$ cat config.mk
export PLATFORM = asap7
export DESIGN_NAME = ysyx_23060020_ifu
export DESIGN_NICKNAME = d
export VERILOG_FILES = /design/src/rtl/ysyx_23060020_pkg.sv /design/src/rtl/ysyx_23060020_ifu_buf.sv /design/src/rtl/ysyx_23060020_ifu.sv
export SDC_FILE = /design/constraint.sdc
export NUM_CORES = 1
export LEC_CHECK = 0
export ABC_AREA = 1
export BUFFER_PORTS_ARGS = -buffer_cell BUFx2_ASAP7_75t_R
export CAP_MARGIN = 20
export CORE_UTILIZATION = 62
export CORNER = BC
export CTS_CLUSTER_DIAMETER = 25
export DETAILED_ROUTE_END_ITERATION = 16
export GPL_TIMING_DRIVEN = 0
export PLACE_DENSITY = 0.92
export SLEW_MARGIN = 20
export SYNTH_ARGS = -nofsm -noshare
export SYNTH_HDL_FRONTEND = slang
export SYNTH_SLANG_ARGS = --single-unit
$ cat constraint.sdc
# times in ps, capacitances in fF
create_clock -name clk -period 600 [get_ports clk]
set_clock_uncertainty 15 [all_clocks]
set_input_delay 0 -clock clk [delete_from_list [all_inputs] [get_ports clk]]
set_output_delay 0 -clock clk [all_outputs]
set_load 1 [all_outputs]
$ cat src/rtl/ysyx_23060020_pkg.sv
// Shared types and constants for the instruction fetch unit.
package ysyx_23060020_pkg;

  // Fetch FSM states: waiting for a request, address phase, data phase,
  // presenting the result to the core.
  typedef enum logic [1:0] {
    IDLE = 2'd0,
    ADDR = 2'd1,
    DATA = 2'd2,
    RESP = 2'd3
  } ifu_state_t;

  // addi x0,x0,0 -- driven on instw whenever no instruction is presented
  localparam logic [31:0] NOP_INST = 32'h00000013;

  // AXI-lite OKAY response code
  localparam logic [1:0] RESP_OKAY = 2'b00;

endpackage

$ cat src/rtl/ysyx_23060020_ifu_buf.sv
// One-entry last-fetch buffer: remembers the most recent successful fetch so
// that a repeated fetch of the same pc can be answered without the bus.
module ysyx_23060020_ifu_buf #(
  parameter int unsigned          ADDR_W   = 32,
  parameter int unsigned          DATA_W   = 32,
  parameter logic [DATA_W-1:0]    NOP_INST = ysyx_23060020_pkg::NOP_INST
) (
  input  logic              clk,
  input  logic              rst,
  input  logic [ADDR_W-1:0] lookup_pc,
  output logic              hit,
  output logic [DATA_W-1:0] hit_data,
  input  logic              fill,
  input  logic [ADDR_W-1:0] fill_pc,
  input  logic [DATA_W-1:0] fill_data,
  input  logic              inval
);

  logic              valid_reg;
  logic [ADDR_W-1:0] pc_reg;
  logic [DATA_W-1:0] data_reg;

  // Invalidate wins over fill; the FSM never requests both in one cycle.
  always_ff @(posedge clk or posedge rst) begin
    if (rst) begin
      valid_reg <= 1'b0;
      pc_reg    <= '0;
      data_reg  <= NOP_INST;
    end else if (inval) begin
      valid_reg <= 1'b0;
    end else if (fill) begin
      valid_reg <= 1'b1;
      pc_reg    <= fill_pc;
      data_reg  <= fill_data;
    end
  end

  assign hit      = valid_reg && (lookup_pc == pc_reg);
  assign hit_data = data_reg;

endmodule

$ cat src/rtl/ysyx_23060020_ifu.sv
// Instruction fetch unit: answers core fetch requests from a one-entry
// buffer or via a single-beat AR/R read, and hands the word back with a
// valid/ready handshake. Every output is a register.
module ysyx_23060020_ifu
  import ysyx_23060020_pkg::*;
#(
  parameter int unsigned       ADDR_W   = 32,
  parameter int unsigned       DATA_W   = 32,
  parameter logic [DATA_W-1:0] NOP_INST = ysyx_23060020_pkg::NOP_INST
) (
  input  logic              clk,
  input  logic              rst,
  input  logic [ADDR_W-1:0] pc,
  input  logic              fetch_req,
  input  logic              inst_ready,
  input  logic              flush,
  output logic [DATA_W-1:0] instw,
  output logic              inst_valid,
  output logic              fetch_err,
  output logic [ADDR_W-1:0] mem_araddr,
  output logic              mem_arvalid,
  input  logic              mem_arready,
  input  logic [DATA_W-1:0] mem_rdata,
  input  logic [1:0]        mem_rresp,
  input  logic              mem_rvalid,
  output logic              mem_rready
);

  ifu_state_t        state_reg, state_next;
  logic              drop_reg, drop_next;
  logic [DATA_W-1:0] instw_reg, instw_next;
  logic              valid_reg, valid_next;
  logic              err_reg, err_next;
  logic [ADDR_W-1:0] araddr_reg, araddr_next;
  logic              arvalid_reg, arvalid_next;
  logic              rready_reg, rready_next;

  logic              buf_hit;
  logic [DATA_W-1:0] buf_data;
  logic              buf_fill;
  logic              buf_inval;

  // mem_araddr doubles as the captured request pc: it is written only in
  // IDLE and stays put until the next miss, so it names the fill address.
  ysyx_23060020_ifu_buf #(
    .ADDR_W   (ADDR_W),
    .DATA_W   (DATA_W),
    .NOP_INST (NOP_INST)
  ) u_buf (
    .clk       (clk),
    .rst       (rst),
    .lookup_pc (pc),
    .hit       (buf_hit),
    .hit_data  (buf_data),
    .fill      (buf_fill),
    .fill_pc   (araddr_reg),
    .fill_data (mem_rdata),
    .inval     (buf_inval)
  );

  // State and output registers.
  always_ff @(posedge clk or posedge rst) begin
    if (rst) begin
      state_reg   <= IDLE;
      drop_reg    <= 1'b0;
      instw_reg   <= NOP_INST;
      valid_reg   <= 1'b0;
      err_reg     <= 1'b0;
      araddr_reg  <= '0;
      arvalid_reg <= 1'b0;
      rready_reg  <= 1'b0;
    end else begin
      state_reg   <= state_next;
      drop_reg    <= drop_next;
      instw_reg   <= instw_next;
      valid_reg   <= valid_next;
      err_reg     <= err_next;
      araddr_reg  <= araddr_next;
      arvalid_reg <= arvalid_next;
      rready_reg  <= rready_next;
    end
  end

  // Next-state and next-output logic for the fetch FSM.
  always_comb begin
    state_next   = state_reg;
    drop_next    = drop_reg;
    instw_next   = instw_reg;
    valid_next   = valid_reg;
    err_next     = err_reg;
    araddr_next  = araddr_reg;
    arvalid_next = arvalid_reg;
    rready_next  = rready_reg;
    buf_fill     = 1'b0;
    buf_inval    = 1'b0;

    case (state_reg)
      IDLE: begin
        if (flush) begin
          buf_inval = 1'b1;
        end else if (fetch_req) begin
          if (pc[1:0] != 2'b00) begin
            instw_next = NOP_INST;
            err_next   = 1'b1;
            valid_next = 1'b1;
            state_next = RESP;
          end else if (buf_hit) begin
            instw_next = buf_data;
            err_next   = 1'b0;
            valid_next = 1'b1;
            state_next = RESP;
          end else begin
            araddr_next  = pc;
            arvalid_next = 1'b1;
            state_next   = ADDR;
          end
        end
      end

      ADDR: begin
        // A flush only marks the response for discard; the address stays
        // offered until the slave takes it.
        if (flush) begin
          buf_inval = 1'b1;
          drop_next = 1'b1;
        end
        if (mem_arready) begin
          arvalid_next = 1'b0;
          rready_next  = 1'b1;
          state_next   = DATA;
        end
      end

      DATA: begin
        if (flush) begin
          buf_inval = 1'b1;
          drop_next = 1'b1;
        end
        if (mem_rvalid && rready_reg) begin
          rready_next = 1'b0;
          if (drop_reg || flush) begin
            drop_next  = 1'b0;
            state_next = IDLE;
          end else begin
            valid_next = 1'b1;
            state_next = RESP;
            if (mem_rresp == RESP_OKAY) begin
              buf_fill   = 1'b1;
              instw_next = mem_rdata;
              err_next   = 1'b0;
            end else begin
              instw_next = NOP_INST;
              err_next   = 1'b1;
            end
          end
        end
      end

      RESP: begin
        // flush takes priority over a simultaneous consume
        if (flush || inst_ready) begin
          buf_inval  = flush;
          valid_next = 1'b0;
          instw_next = NOP_INST;
          err_next   = 1'b0;
          state_next = IDLE;
        end
      end

      default: state_next = IDLE;
    endcase
  end

  assign instw       = instw_reg;
  assign inst_valid  = valid_reg;
  assign fetch_err   = err_reg;
  assign mem_araddr  = araddr_reg;
  assign mem_arvalid = arvalid_reg;
  assign mem_rready  = rready_reg;

endmodule

==> results of run 1 <==
## power by group
group	switching, W	leakage, nW	total, W	internal [W]
clock network	0.000148	4.85	0.000377	0.000229
logic	0.0000556	72.9	0.000116	0.0000606
registers	0.000000527	15.6	0.000240	0.000239
total	0.000204	93.3	0.000733	0.000529
## cell usage in the layout, fill, tap and decap left out
cell type	count
AND2x2_ASAP7_75t_R	6
AND3x1_ASAP7_75t_R	7
AND3x4_ASAP7_75t_R	1
AND5x1_ASAP7_75t_R	3
AO21x1_ASAP7_75t_R	69
AO21x2_ASAP7_75t_R	1
AO32x1_ASAP7_75t_R	29
AOI21x1_ASAP7_75t_R	5
AOI22x1_ASAP7_75t_R	1
BUFx10_ASAP7_75t_R	16
BUFx12_ASAP7_75t_R	3
BUFx16f_ASAP7_75t_R	3
BUFx2_ASAP7_75t_R	582
BUFx3_ASAP7_75t_R	5
BUFx4_ASAP7_75t_R	1
BUFx4f_ASAP7_75t_R	1
BUFx6f_ASAP7_75t_R	6
BUFx8_ASAP7_75t_R	4
DFFASRHQNx1_ASAP7_75t_R	136
INVx1_ASAP7_75t_R	143
INVx2_ASAP7_75t_R	2
INVx3_ASAP7_75t_R	6
INVx4_ASAP7_75t_R	1
NAND2x1_ASAP7_75t_R	128
NAND2x2_ASAP7_75t_R	15
NAND3x1_ASAP7_75t_R	5
NAND3x2_ASAP7_75t_R	1
NOR2x1_ASAP7_75t_R	78
NOR2x2_ASAP7_75t_R	1
OA211x2_ASAP7_75t_R	1
OA22x2_ASAP7_75t_R	3
OAI21x1_ASAP7_75t_R	33
OAI22x1_ASAP7_75t_R	1
OR4x1_ASAP7_75t_R	1
OR5x1_ASAP7_75t_R	1
TIEHIx1_ASAP7_75t_R	136
XNOR2x2_ASAP7_75t_R	12
XOR2x2_ASAP7_75t_R	20
## per-stage QoR
| stage | setup slack [ps] | instances | utilization |
|---|---|---|---|
| floorplan | 226 | 877 | - |
| global placement | 131 | 1111 | 0.753 |
| detailed placement | 341 | 1114 | 0.760 |
| CTS | 335 | 1375 | 0.894 |
| global route | 303 | 1561 | 0.977 |
| finish | 306 | 1561 | 0.977 |
## layout make-up
| cell class | instances | area share |
|---|---|---|
| Clock buffer | 26 | 0.0307 |
| Tap cell | 94 | 0.0171 |
| Sequential cell | 136 | 0.322 |
| Buffer | 36 | 0.0199 |
| Clock inverter | 5 | 0.00237 |
| Timing Repair Buffer | 559 | 0.259 |
| Multi-Input combinational cell | 422 | 0.271 |
| Tie cell | 136 | 0.0372 |
| Inverter | 147 | 0.0407 |
## worst max-delay path by stage
stage | start | endpoint | slack (ps) | depth (start not counted)
global placement | rst | instw[0]$_DFFE_PP1P_ | 131 | 2
global route | state_reg[0]$_DFFE_PP0P_ | fetch_err$_DFFE_PP0P_ | 303 | 12
finish | state_reg[0]$_DFFE_PP0P_ | fetch_err$_DFFE_PP0P_ | 306 | 12
CTS | state_reg[0]$_DFFE_PP0P_ | u_buf.hit_data[3]$_DFFE_PP0P_ | 335 | 9
floorplan | rst | instw[0]$_DFFE_PP1P_ | 226 | 1
detailed placement | state_reg[0]$_DFFE_PP0P_ | instw[10]$_DFFE_PP0P_ | 341 | 11
## worst min-delay path, delay by kind of cell
| family | cells | cell delay, ps |
|---|---|---|
| AOI/OAI and AO/OA | 1 | 15 |
| buffers and inverters | 6 | 74 |
## cell families after synthesis
family / Yosys count
XOR/XNOR: 32
flip-flops: 136
other: 1
buffers and inverters: 183
AND/OR/NAND/NOR: 247
AO/OA/AOI/OAI: 143
## per-layer routing
| layer | up-vias | wire length [µm] | track usage |
|---|---|---|---|
| M7 | - | 11 | 0 |
| M6 | 4 | 0 | 0 |
| M5 | 4 | 216 | 0.0547 |
| M4 | 253 | 698 | 0.0421 |
| M3 | 1783 | 2140 | 0.330 |
| M2 | 5556 | 951 | 0.315 |
| M1 | 3576 | - | - |
## what timing repair did
action,in CTS,in global routing
endpoints found under the hold margin,240,98
setup buffers,0,0
setup endpoints to repair,0,0
hold buffers,230,186
==> results.md, run 1 <==
- LEAKAGE: 93.3 nW
- Endpoint with the worst hold slack: u_buf.hit_data[5]$_DFFE_PP0P_
- Most common cell type on the critical path: BUFx2_ASAP7_75t_R
- Clock tree from TritonCTS: built
- RSZ-0062 raised after global routing: false
- Post-synth top cells: INVx1_ASAP7_75t_R (144), DFFASRHQNx1_ASAP7_75t_R (136), NAND2x1_ASAP7_75t_R (128), NOR2x1_ASAP7_75t_R (78), AO21x1_ASAP7_75t_R (69)
- Simple logic cell fraction of the synthesized area: 0.223
- Avg WL per Cell: 2.57 µm
- Slew at the pin closest to its max-slew limit: 82.6 ps
- Number of violations reported at the end of detailed-routing iteration 0: 435
- # H-tree levels: 4
- Number of warnings printed during yosys synthesis: 1
- Highest achievable clock rate: 3410 MHz
- Main combinational cell family by area after synthesis: simple AND/OR/NAND/NOR gates
- Critical path buffers and inverters: 5
- Area occupied by registers: 51.6 µm²
- Kind of cell adding the most delay to the critical path: buffers and inverters
- R2r worst-path depth: 12
- Clock buffers created by TritonCTS: 17
- Initial core utilization: 0.638
- Data arrival time of the critical path: 327 ps
- Adder-cell area share of the yosys netlist: 0
- Result of the run: finished, final reports clean
- Antenna Violating Nets Remaining: 0
- Chip height: 15.0 µm
- Clock Root Buffer: BUFx4_ASAP7_75t_R
- Rel. slew slack: 0.742
- Number of global-route vias before repair: 8680
- Crit path kind: register to register
- Cell depth of the worst hold path: 7
- Sequence of cells on the critical path: INVx1 -> NOR2x2 -> INVx3 -> AO21x2 -> AND3x4 -> NAND3x2 -> AOI21x1 -> BUFx6f -> NAND2x1 -> BUFx2 -> NAND2x2 -> BUFx2
- Hold Slack: 0.435 ps
- Final Power: 0.000733 W
- Routed WL: 4.02 mm
- Clock transition at the register clock pins on the worst setup and hold paths after CTS: 12 ps
- Weighted congestion at the end of routability-driven global placement: 0.553
- Crit path required time: 633 ps
- Count of buffers inserted at the top-level ports: 140
- Period utilisation layout: 0.489
- Clock latency of the later-clocked register in the worst-skew pair: 63 ps
- Max-slew violation count: 0
- Wire length of the first global-routing pass: 4.35 mm
- Proportion of synthesized chip area in sequential cells: 0.493
- Overall via count from detail_route: 11200
- Drc violations: 0
- Total congestion overflow: 0
- Max-cap viol count: 0
- Post-layout nets: 1528
- Ratio of total power to cell area: 4580 mW/mm²
- Ant. Diodes: 0
- Peak ir drop on the vdd network: 2.52 mV
- Row count: 47
- P&R area growth vs syn: 53.0%
- Count of final setup violators: 0
- Placeable core region: 164 µm²
- Post-synthesis cell type with the largest combined area: DFFASRHQNx1_ASAP7_75t_R
- Most common cell in the synthesized netlist: INVx1_ASAP7_75t_R
- Number of hold violations in the final report: 0
- Longest individual stage delay on the worst path: 52 ps
- Primary flip-flop cell chosen by synthesis mapping: DFFASRHQNx1_ASAP7_75t_R
- CTS Sinks: 136
- Proportion of layout cells with a drive suffix above 1: 0.471
- Global-route usage over all layers: 0.152
- Largest net degree at the start of global routing: 50
- Share of synthesized registers carrying an async set or reset: 1.00
- Multi-input logic area: 43.3 µm²
- Compound-cell area share of the yosys netlist: 0.142
- Critical register-to-register path startpoint: state_reg[0]$_DFFE_PP0P_
- Finished layout cell area: 160 µm²
- Floorplan die width: 15.0 µm
- Filler instances: 189
- Placed wire-length estimate: 1.53 mm
- Worst-path cell with the longest stage delay: DFFASRHQNx1_ASAP7_75t_R
- Gate count of the mapped netlist: 742
- Per-cell via count in the routed design: 7.16
- Maximum count of clock buffers along a single path: 2
- Summed negative setup slack over all endpoints: 0 ps
- 1st-pass router iterations: 4
- Average size of a mapped cell: 0.141 µm²
- Worst Setup Start Kind: register
- Worst reg2reg path endpoint: fetch_err$_DFFE_PP0P_
- Min-delay src: mem_rdata[5]
- Shortest clock period the worst path allows after layout: 294 ps
- Area of the mapped netlist: 105 µm²
- Count of cell types in the netlist: 32
- R2R Setup Slk: 306 ps
- Num ports: 141
- Highest fanout seen on the critical path: 10
- Category of the worst setup path capture point: register
- Leading cell types by total area after synthesis: DFFASRHQNx1_ASAP7_75t_R (49%), NAND2x1_ASAP7_75t_R (11%), NOR2x1_ASAP7_75t_R (6.5%), INVx1_ASAP7_75t_R (6.0%), AO21x1_ASAP7_75t_R (5.8%)
- Post-synth top area share: 0.493
- Number of cells upsized or downsized after cts: 0
- Parity-gate share of the synthesized area counting xor and xnor cells: 0.0491
- Flip-flop and latch count after synthesis: 136
- Worst hold path class: primary input to register
- Die area: 225 µm²
- Placed cell area: 124 µm²
(Power assumes the default switching activity.)
==> inputs of run 2 (changes only) <==
Settings changed: CORE_UTILIZATION 62 to 52, PLACE_DENSITY 0.92 to 0.83.
Clock period 600 ps to 255 ps, I/O delays scaled along.
==> results.md, run 2 (synthesis results as in run 1) <==
- Result of the run: finished, final reports clean
- Most common cell type on the critical path: NOR2x1_ASAP7_75t_R
- Count of buffers inserted at the top-level ports: 140
- Max-cap viol count: 0
- Worst reg2reg path endpoint: mem_araddr[19]$_DFFE_PP0P_
- Chip height: 16.2 µm
- Clock buffers created by TritonCTS: 17
- Wire length of the first global-routing pass: 3.97 mm
- Clock tree from TritonCTS: built
- Worst-path cell with the longest stage delay: DFFASRHQNx1_ASAP7_75t_R
- Busiest metal layer after global routing: M2
- GRT M2 Usage: 0.253
- Final Power: 0.00173 W
- Overall via count from detail_route: 9655
- Proportion of layout cells with a drive suffix above 1: 0.478
- Slew at the pin closest to its max-slew limit: 156 ps
- Shortest clock period the worst path allows after layout: 250 ps
- Crit path kind: register to register
- Highest-count cells in the layout ignoring fill and taps: BUFx2_ASAP7_75t_R (580), INVx1_ASAP7_75t_R (142), DFFASRHQNx1_ASAP7_75t_R (136), TIEHIx1_ASAP7_75t_R (136), NAND2x1_ASAP7_75t_R (128)
- Weighted congestion at the end of routability-driven global placement: 0.566
- Placed wire-length estimate: 1.52 mm
- Data arrival time of the critical path: 281 ps
- Die area: 262 µm²
- Crit path required time: 286 ps
- Worst hold path class: primary input to register
- Worst Setup Start Kind: register
- Peak ir drop on the vdd network: 5.24 mV
- Sequence of cells on the critical path: XNOR2x2 -> NOR2x1 -> NAND2x1 -> NOR2x1 -> INVx1 -> NOR2x1 -> AOI21x1 -> NAND2x2 -> BUFx3 -> NAND2x1 -> OAI21x1
- Clock Root Buffer: BUFx4_ASAP7_75t_R
- M3 layer usage reported by global route: 0.246
- Commonest non-fill, non-tap cell in the layout: BUFx2_ASAP7_75t_R
- Endpoint with the worst hold slack: mem_arvalid$_DFFE_PP0P_
- Count of final setup violators: 0
- Area occupied by registers: 51.6 µm²
- Drc violations: 0
- CTS Sinks: 136
- R2R Setup Slk: 5 ps
- Filler instances: 736
- Kind of cell adding the most delay to the critical path: simple AND/OR/NAND/NOR gates
- Highest fanout seen on the critical path: 10
- Number of global-route vias before repair: 8283
- Ant. Diodes: 0
- Initial core utilization: 0.526
- Longest individual stage delay on the worst path: 48 ps
- Total congestion overflow: 0
- GR Util M4: 0.0336
- Largest net degree at the start of global routing: 61
- Routed WL: 2.92 mm
- Critical register-to-register path startpoint: u_buf.pc_reg[17]$_DFFE_PP0P_
- Clock latency of the later-clocked register in the worst-skew pair: 62 ps
- Hold Slack: 4.06 ps
- LEAKAGE: 93.1 nW
- Critical path buffers and inverters: 2
- Rel. slew slack: 0.511
- 1st-pass router iterations: 3
- Max-slew violation count: 0
- Global-route usage over all layers: 0.116
- Number of hold violations in the final report: 0
- Avg WL per Cell: 1.84 µm
- Number of violations reported at the end of detailed-routing iteration 0: 149
- Antenna Violating Nets Remaining: 0
- P&R area growth vs syn: 54.8%
- Cell depth of the worst hold path: 7
- Per-cell via count in the routed design: 6.08
- Multi-input logic area: 43.3 µm²
- Floorplan die width: 16.2 µm
- Placeable core region: 199 µm²
- End-of-flow core utilization: 0.815
- Maximum count of clock buffers along a single path: 2
- Highest achievable clock rate: 4000 MHz
- Ratio of total power to cell area: 10700 mW/mm²
- Category of the worst setup path capture point: register
- Num ports: 141
- Post-layout nets: 1544
- Clock transition at the register clock pins on the worst setup and hold paths after CTS: 13 ps
- # H-tree levels: 4
- Period utilisation layout: 0.980
- R2r worst-path depth: 11
- Row count: 52
- Min-delay src: mem_arready
-- run 2: changes by cell type in the layout (fill, tap and decap cells not counted), sizes merged --
cell | before | now
BUF | 621 | 636
INV | 152 | 154
-- run 2: worst max path at each step --
stage	start	endpoint	slack, ps	depth (start not counted)
finish	u_buf.pc_reg[17]$_DFFE_PP0P_	mem_araddr[19]$_DFFE_PP0P_	5	11
global route	u_buf.pc_reg[17]$_DFFE_PP0P_	mem_araddr[15]$_DFFE_PP0P_	-3	11
global placement	rst	instw[0]$_DFFE_PP1P_	-10	2
CTS	u_buf.pc_reg[7]$_DFFE_PP0P_	mem_araddr[30]$_DFFE_PP0P_	6	11
detailed placement	state_reg[0]$_DFFE_PP0P_	instw[10]$_DFFE_PP0P_	-5	10
floorplan	state_reg[0]$_DFFE_PP0P_	instw[10]$_DFFE_PP0P_	17	11
-- run 2: tightest hold or removal path, cell delays in order --
cell and delay [ps]:
BUFx2_ASAP7_75t_R 10, BUFx2_ASAP7_75t_R 12, BUFx2_ASAP7_75t_R 12, BUFx2_ASAP7_75t_R 12, BUFx2_ASAP7_75t_R 14, AND3x1_ASAP7_75t_R 23, AOI21x1_ASAP7_75t_R 7
-- run 2: power breakdown --
part	internal, W	switching [W]
registers	0.000564	0.000000922
logic	0.000154	0.000122
clock network	0.000544	0.000346
-- run 2: timing repair --
action | in CTS | in global routing
cloned | 2 | 0
hold endpoints to repair | 240 | 68
pin swaps | 1 | 4
resized for setup | 1 | 5
setup endpoints to repair | 31 | 43
setup buffers | 7 | 8
hold buffers | 235 | 181
-- run 2: area by class of cell --
cell class	instances	area share
plain buffers	36	0.0201
clock buffers	25	0.0302
clock inverters	7	0.00396
inverters	147	0.0405
multi-input cells	422	0.268
flip-flops and latches	136	0.319
well taps	104	0.0187
tie cells	136	0.0368
repair buffers	575	0.264
-- run 2: per-layer routing --
metal | wire length [µm] | part of all wire | vias up
M7 | 0 | 0 | -
M6 | 0 | 0 | 0
M5 | 108 | 0.037 | 0
M4 | 319 | 0.11 | 109
M3 | 1620 | 0.55 | 795
M2 | 878 | 0.30 | 5142
M1 | - | - | 3609
-- run 2: per-stage QoR --
step                      TNS (ps)  worst slack (ps)  cell area, µm²  std cells
after global routing         -17.1             -3.42             162       1588
after floorplan                  0              17.3             110        877
after detailed placement     -67.0             -5.12             124       1123
after CTS                        0              6.00             148       1399
after global placement       -67.3             -9.77             124       1121
final                            0              5.09             162       1588
==> inputs of run 3 (changes only) <==
Settings changed: PLACE_DENSITY 0.83 to 0.82.
==> results.md, run 3 (synthesis results as in run 1) <==
- Weighted congestion at the end of routability-driven global placement: 0.563
- Clock latency of the later-clocked register in the worst-skew pair: 62 ps
- Longest individual stage delay on the worst path: 46 ps
- Clock Root Buffer: BUFx4_ASAP7_75t_R
- Count of final setup violators: 0
- Rel. slew slack: 0.619
- Placed wire-length estimate: 1.53 mm
- Wire length of the first global-routing pass: 3.95 mm
- Highest achievable clock rate: 4010 MHz
- Overall via count from detail_route: 9546
- End-of-flow core utilization: 0.810
- Number of global-route vias before repair: 8322
- Crit path required time: 286 ps
- Ratio of total power to cell area: 10500 mW/mm²
- Ant. Diodes: 0
- Clock transition at the register clock pins on the worst setup and hold paths after CTS: 13 ps
- Proportion of layout cells with a drive suffix above 1: 0.474
- Largest net degree at the start of global routing: 62
- 1st-pass router iterations: 4
- Per-cell via count in the routed design: 6.04
- Final Power: 0.00168 W
- Crit path kind: register to register
- Max-slew violation count: 0
- Detailed-routed wire length on M4: 325 µm
- Count of buffers inserted at the top-level ports: 140
- Highest-count cells in the layout ignoring fill and taps: BUFx2_ASAP7_75t_R (577), INVx1_ASAP7_75t_R (143), DFFASRHQNx1_ASAP7_75t_R (136), TIEHIx1_ASAP7_75t_R (136), NAND2x1_ASAP7_75t_R (128)
- LEAKAGE: 92.1 nW
- Num ports: 141
- Row count: 52
- Avg WL per Cell: 1.83 µm
- Antenna Violating Nets Remaining: 0
- Post-layout nets: 1536
- Placed cell count: 1123
- Global-route usage over all layers: 0.115
- Peak ir drop on the vdd network: 5.08 mV
- Detailed-routing wirelength on M2: 838 µm
- Floorplan die width: 16.2 µm
- Number of hold violations in the final report: 0
- Highest fanout seen on the critical path: 10
- WL M3: 1.64 mm
- Most common cell type on the critical path: NOR2x1_ASAP7_75t_R
- Slew at the pin closest to its max-slew limit: 122 ps
- Die area: 262 µm²
- Period utilisation layout: 0.977
- Kind of cell adding the most delay to the critical path: simple AND/OR/NAND/NOR gates
- Routed WL: 2.89 mm
- Number of violations reported at the end of detailed-routing iteration 0: 163
- Sequence of cells on the critical path: XNOR2x2 -> NOR2x1 -> NAND2x1 -> NOR2x1 -> INVx1 -> NOR2x1 -> AOI21x1 -> NAND2x2 -> BUFx2 -> OAI21x1
- Maximum count of clock buffers along a single path: 2
- Max-cap viol count: 0
- Clock buffers created by TritonCTS: 17
- Initial core utilization: 0.526
- Total congestion overflow: 0
- Data arrival time of the critical path: 281 ps
- Layout Cells excl Fill: 1580
- Result of the run: finished, final reports clean
- Drc violations: 0
- Placeable core region: 199 µm²
- Clock tree from TritonCTS: built
- Critical path buffers and inverters: 2
- Commonest non-fill, non-tap cell in the layout: BUFx2_ASAP7_75t_R
- Worst Setup Start Kind: register
- Chip height: 16.2 µm
- Category of the worst setup path capture point: register
- Worst hold path class: primary input to async pin
- CTS Sinks: 136
- Worst-path cell with the longest stage delay: DFFASRHQNx1_ASAP7_75t_R
- Filler instances: 788
- P&R area growth vs syn: 53.9%
- # H-tree levels: 4
- Shortest clock period the worst path allows after layout: 249 ps
[run 3: cell count changes in the layout (fill, tap and decap cells not counted)]
cell                change
BUFx3_ASAP7_75t_R       -5
BUFx2_ASAP7_75t_R       -3
BUFx8_ASAP7_75t_R       -3
INVx3_ASAP7_75t_R       +3
BUFx4f_ASAP7_75t_R      +1
INVx1_ASAP7_75t_R       +1
INVx2_ASAP7_75t_R       -1
INVx5_ASAP7_75t_R       -1
[run 3: final timing paths]
| check | start | to | slack [ps] | cells after the start |
|---|---|---|---|---|
| worst max-delay path | u_buf.pc_reg[4]$_DFFE_PP0P_ | mem_araddr[13]$_DFFE_PP0P_ | 6 | 10 |
| worst min-delay path | rst | u_buf.pc_reg[24]$_DFFE_PP0P_ | 2 | 7 |
| worst max register to register | u_buf.pc_reg[4]$_DFFE_PP0P_ | mem_araddr[13]$_DFFE_PP0P_ | 6 | 10 |
| worst min register to register | inst_valid$_DFFE_PP0P_ | inst_valid$_DFFE_PP0P_ | 25 | 1 |
| max in group asynchronous | rst | u_buf.hit_data[1]$_DFFE_PP1P_ | 112 | 8 |
| min in group clk | mem_arready | mem_arvalid$_DFFE_PP0P_ | 2 | 7 |
[run 3: layer usage]
| layer | GRT usage | share of wire | vias to the layer above |
|---|---|---|---|
| M1 | - | - | 3593 |
| M2 | 0.251 | 0.29 | 5036 |
| M3 | 0.250 | 0.57 | 810 |
| M4 | 0.0321 | 0.11 | 107 |
| M5 | 0.0296 | 0.027 | 0 |
| M6 | 0 | 0 | 0 |
| M7 | 0 | 0 | - |
[run 3: timing repair]
action | in CTS | in global routing
pin swaps | 1 | 1
hold buffers | 234 | 180
endpoints found under the hold margin | 240 | 72
gates cloned | 3 | 0
setup endpoints to repair | 30 | 7
gates resized for setup | 3 | 4
setup buffers | 5 | 3
[run 3: through the flow]
stage                     setup slack (ps)  setup TNS, ps  hold slack [ps]  cell area (µm²)
after global placement               -5.46          -64.8            0.279              124
after CTS                             5.81              0            -48.6              147
after detailed placement             -3.93          -45.2            -3.50              124
after global routing                -0.482         -0.582             1.04              161
final                                 5.89              0             2.02              161
after floorplan                       17.3              0            -14.3              110
[run 3: cell type report]
cell class | count | area, µm² | share of cell area
inverter | 147 | 6.53 | 0.0406
tie | 136 | 5.95 | 0.0370
multi-input combinational | 422 | 43.3 | 0.269
sequential | 136 | 51.6 | 0.320
clock buffer | 23 | 4.43 | 0.0276
tap | 104 | 3.03 | 0.0189
buffer | 36 | 3.24 | 0.0201
timing repair buffer | 567 | 42.1 | 0.262
clock inverter | 9 | 0.758 | 0.00471
[run 3: power by group]
part,switching [W],total [W],internal [W]
Clock,0.000345,0.000845,0.000500
Sequential,0.000000928,0.000564,0.000563
Combinational,0.000121,0.000274,0.000154
[run 3: worst register-to-register path: stages (launching register included)]
cell and delay (ps):
DFFASRHQNx1_ASAP7_75t_R 46, XNOR2x2_ASAP7_75t_R 25, NOR2x1_ASAP7_75t_R 8, NAND2x1_ASAP7_75t_R 12, NOR2x1_ASAP7_75t_R 15, INVx1_ASAP7_75t_R 10
NOR2x1_ASAP7_75t_R 10, AOI21x1_ASAP7_75t_R 17, NAND2x2_ASAP7_75t_R 20, BUFx2_ASAP7_75t_R 38, OAI21x1_ASAP7_75t_R 17
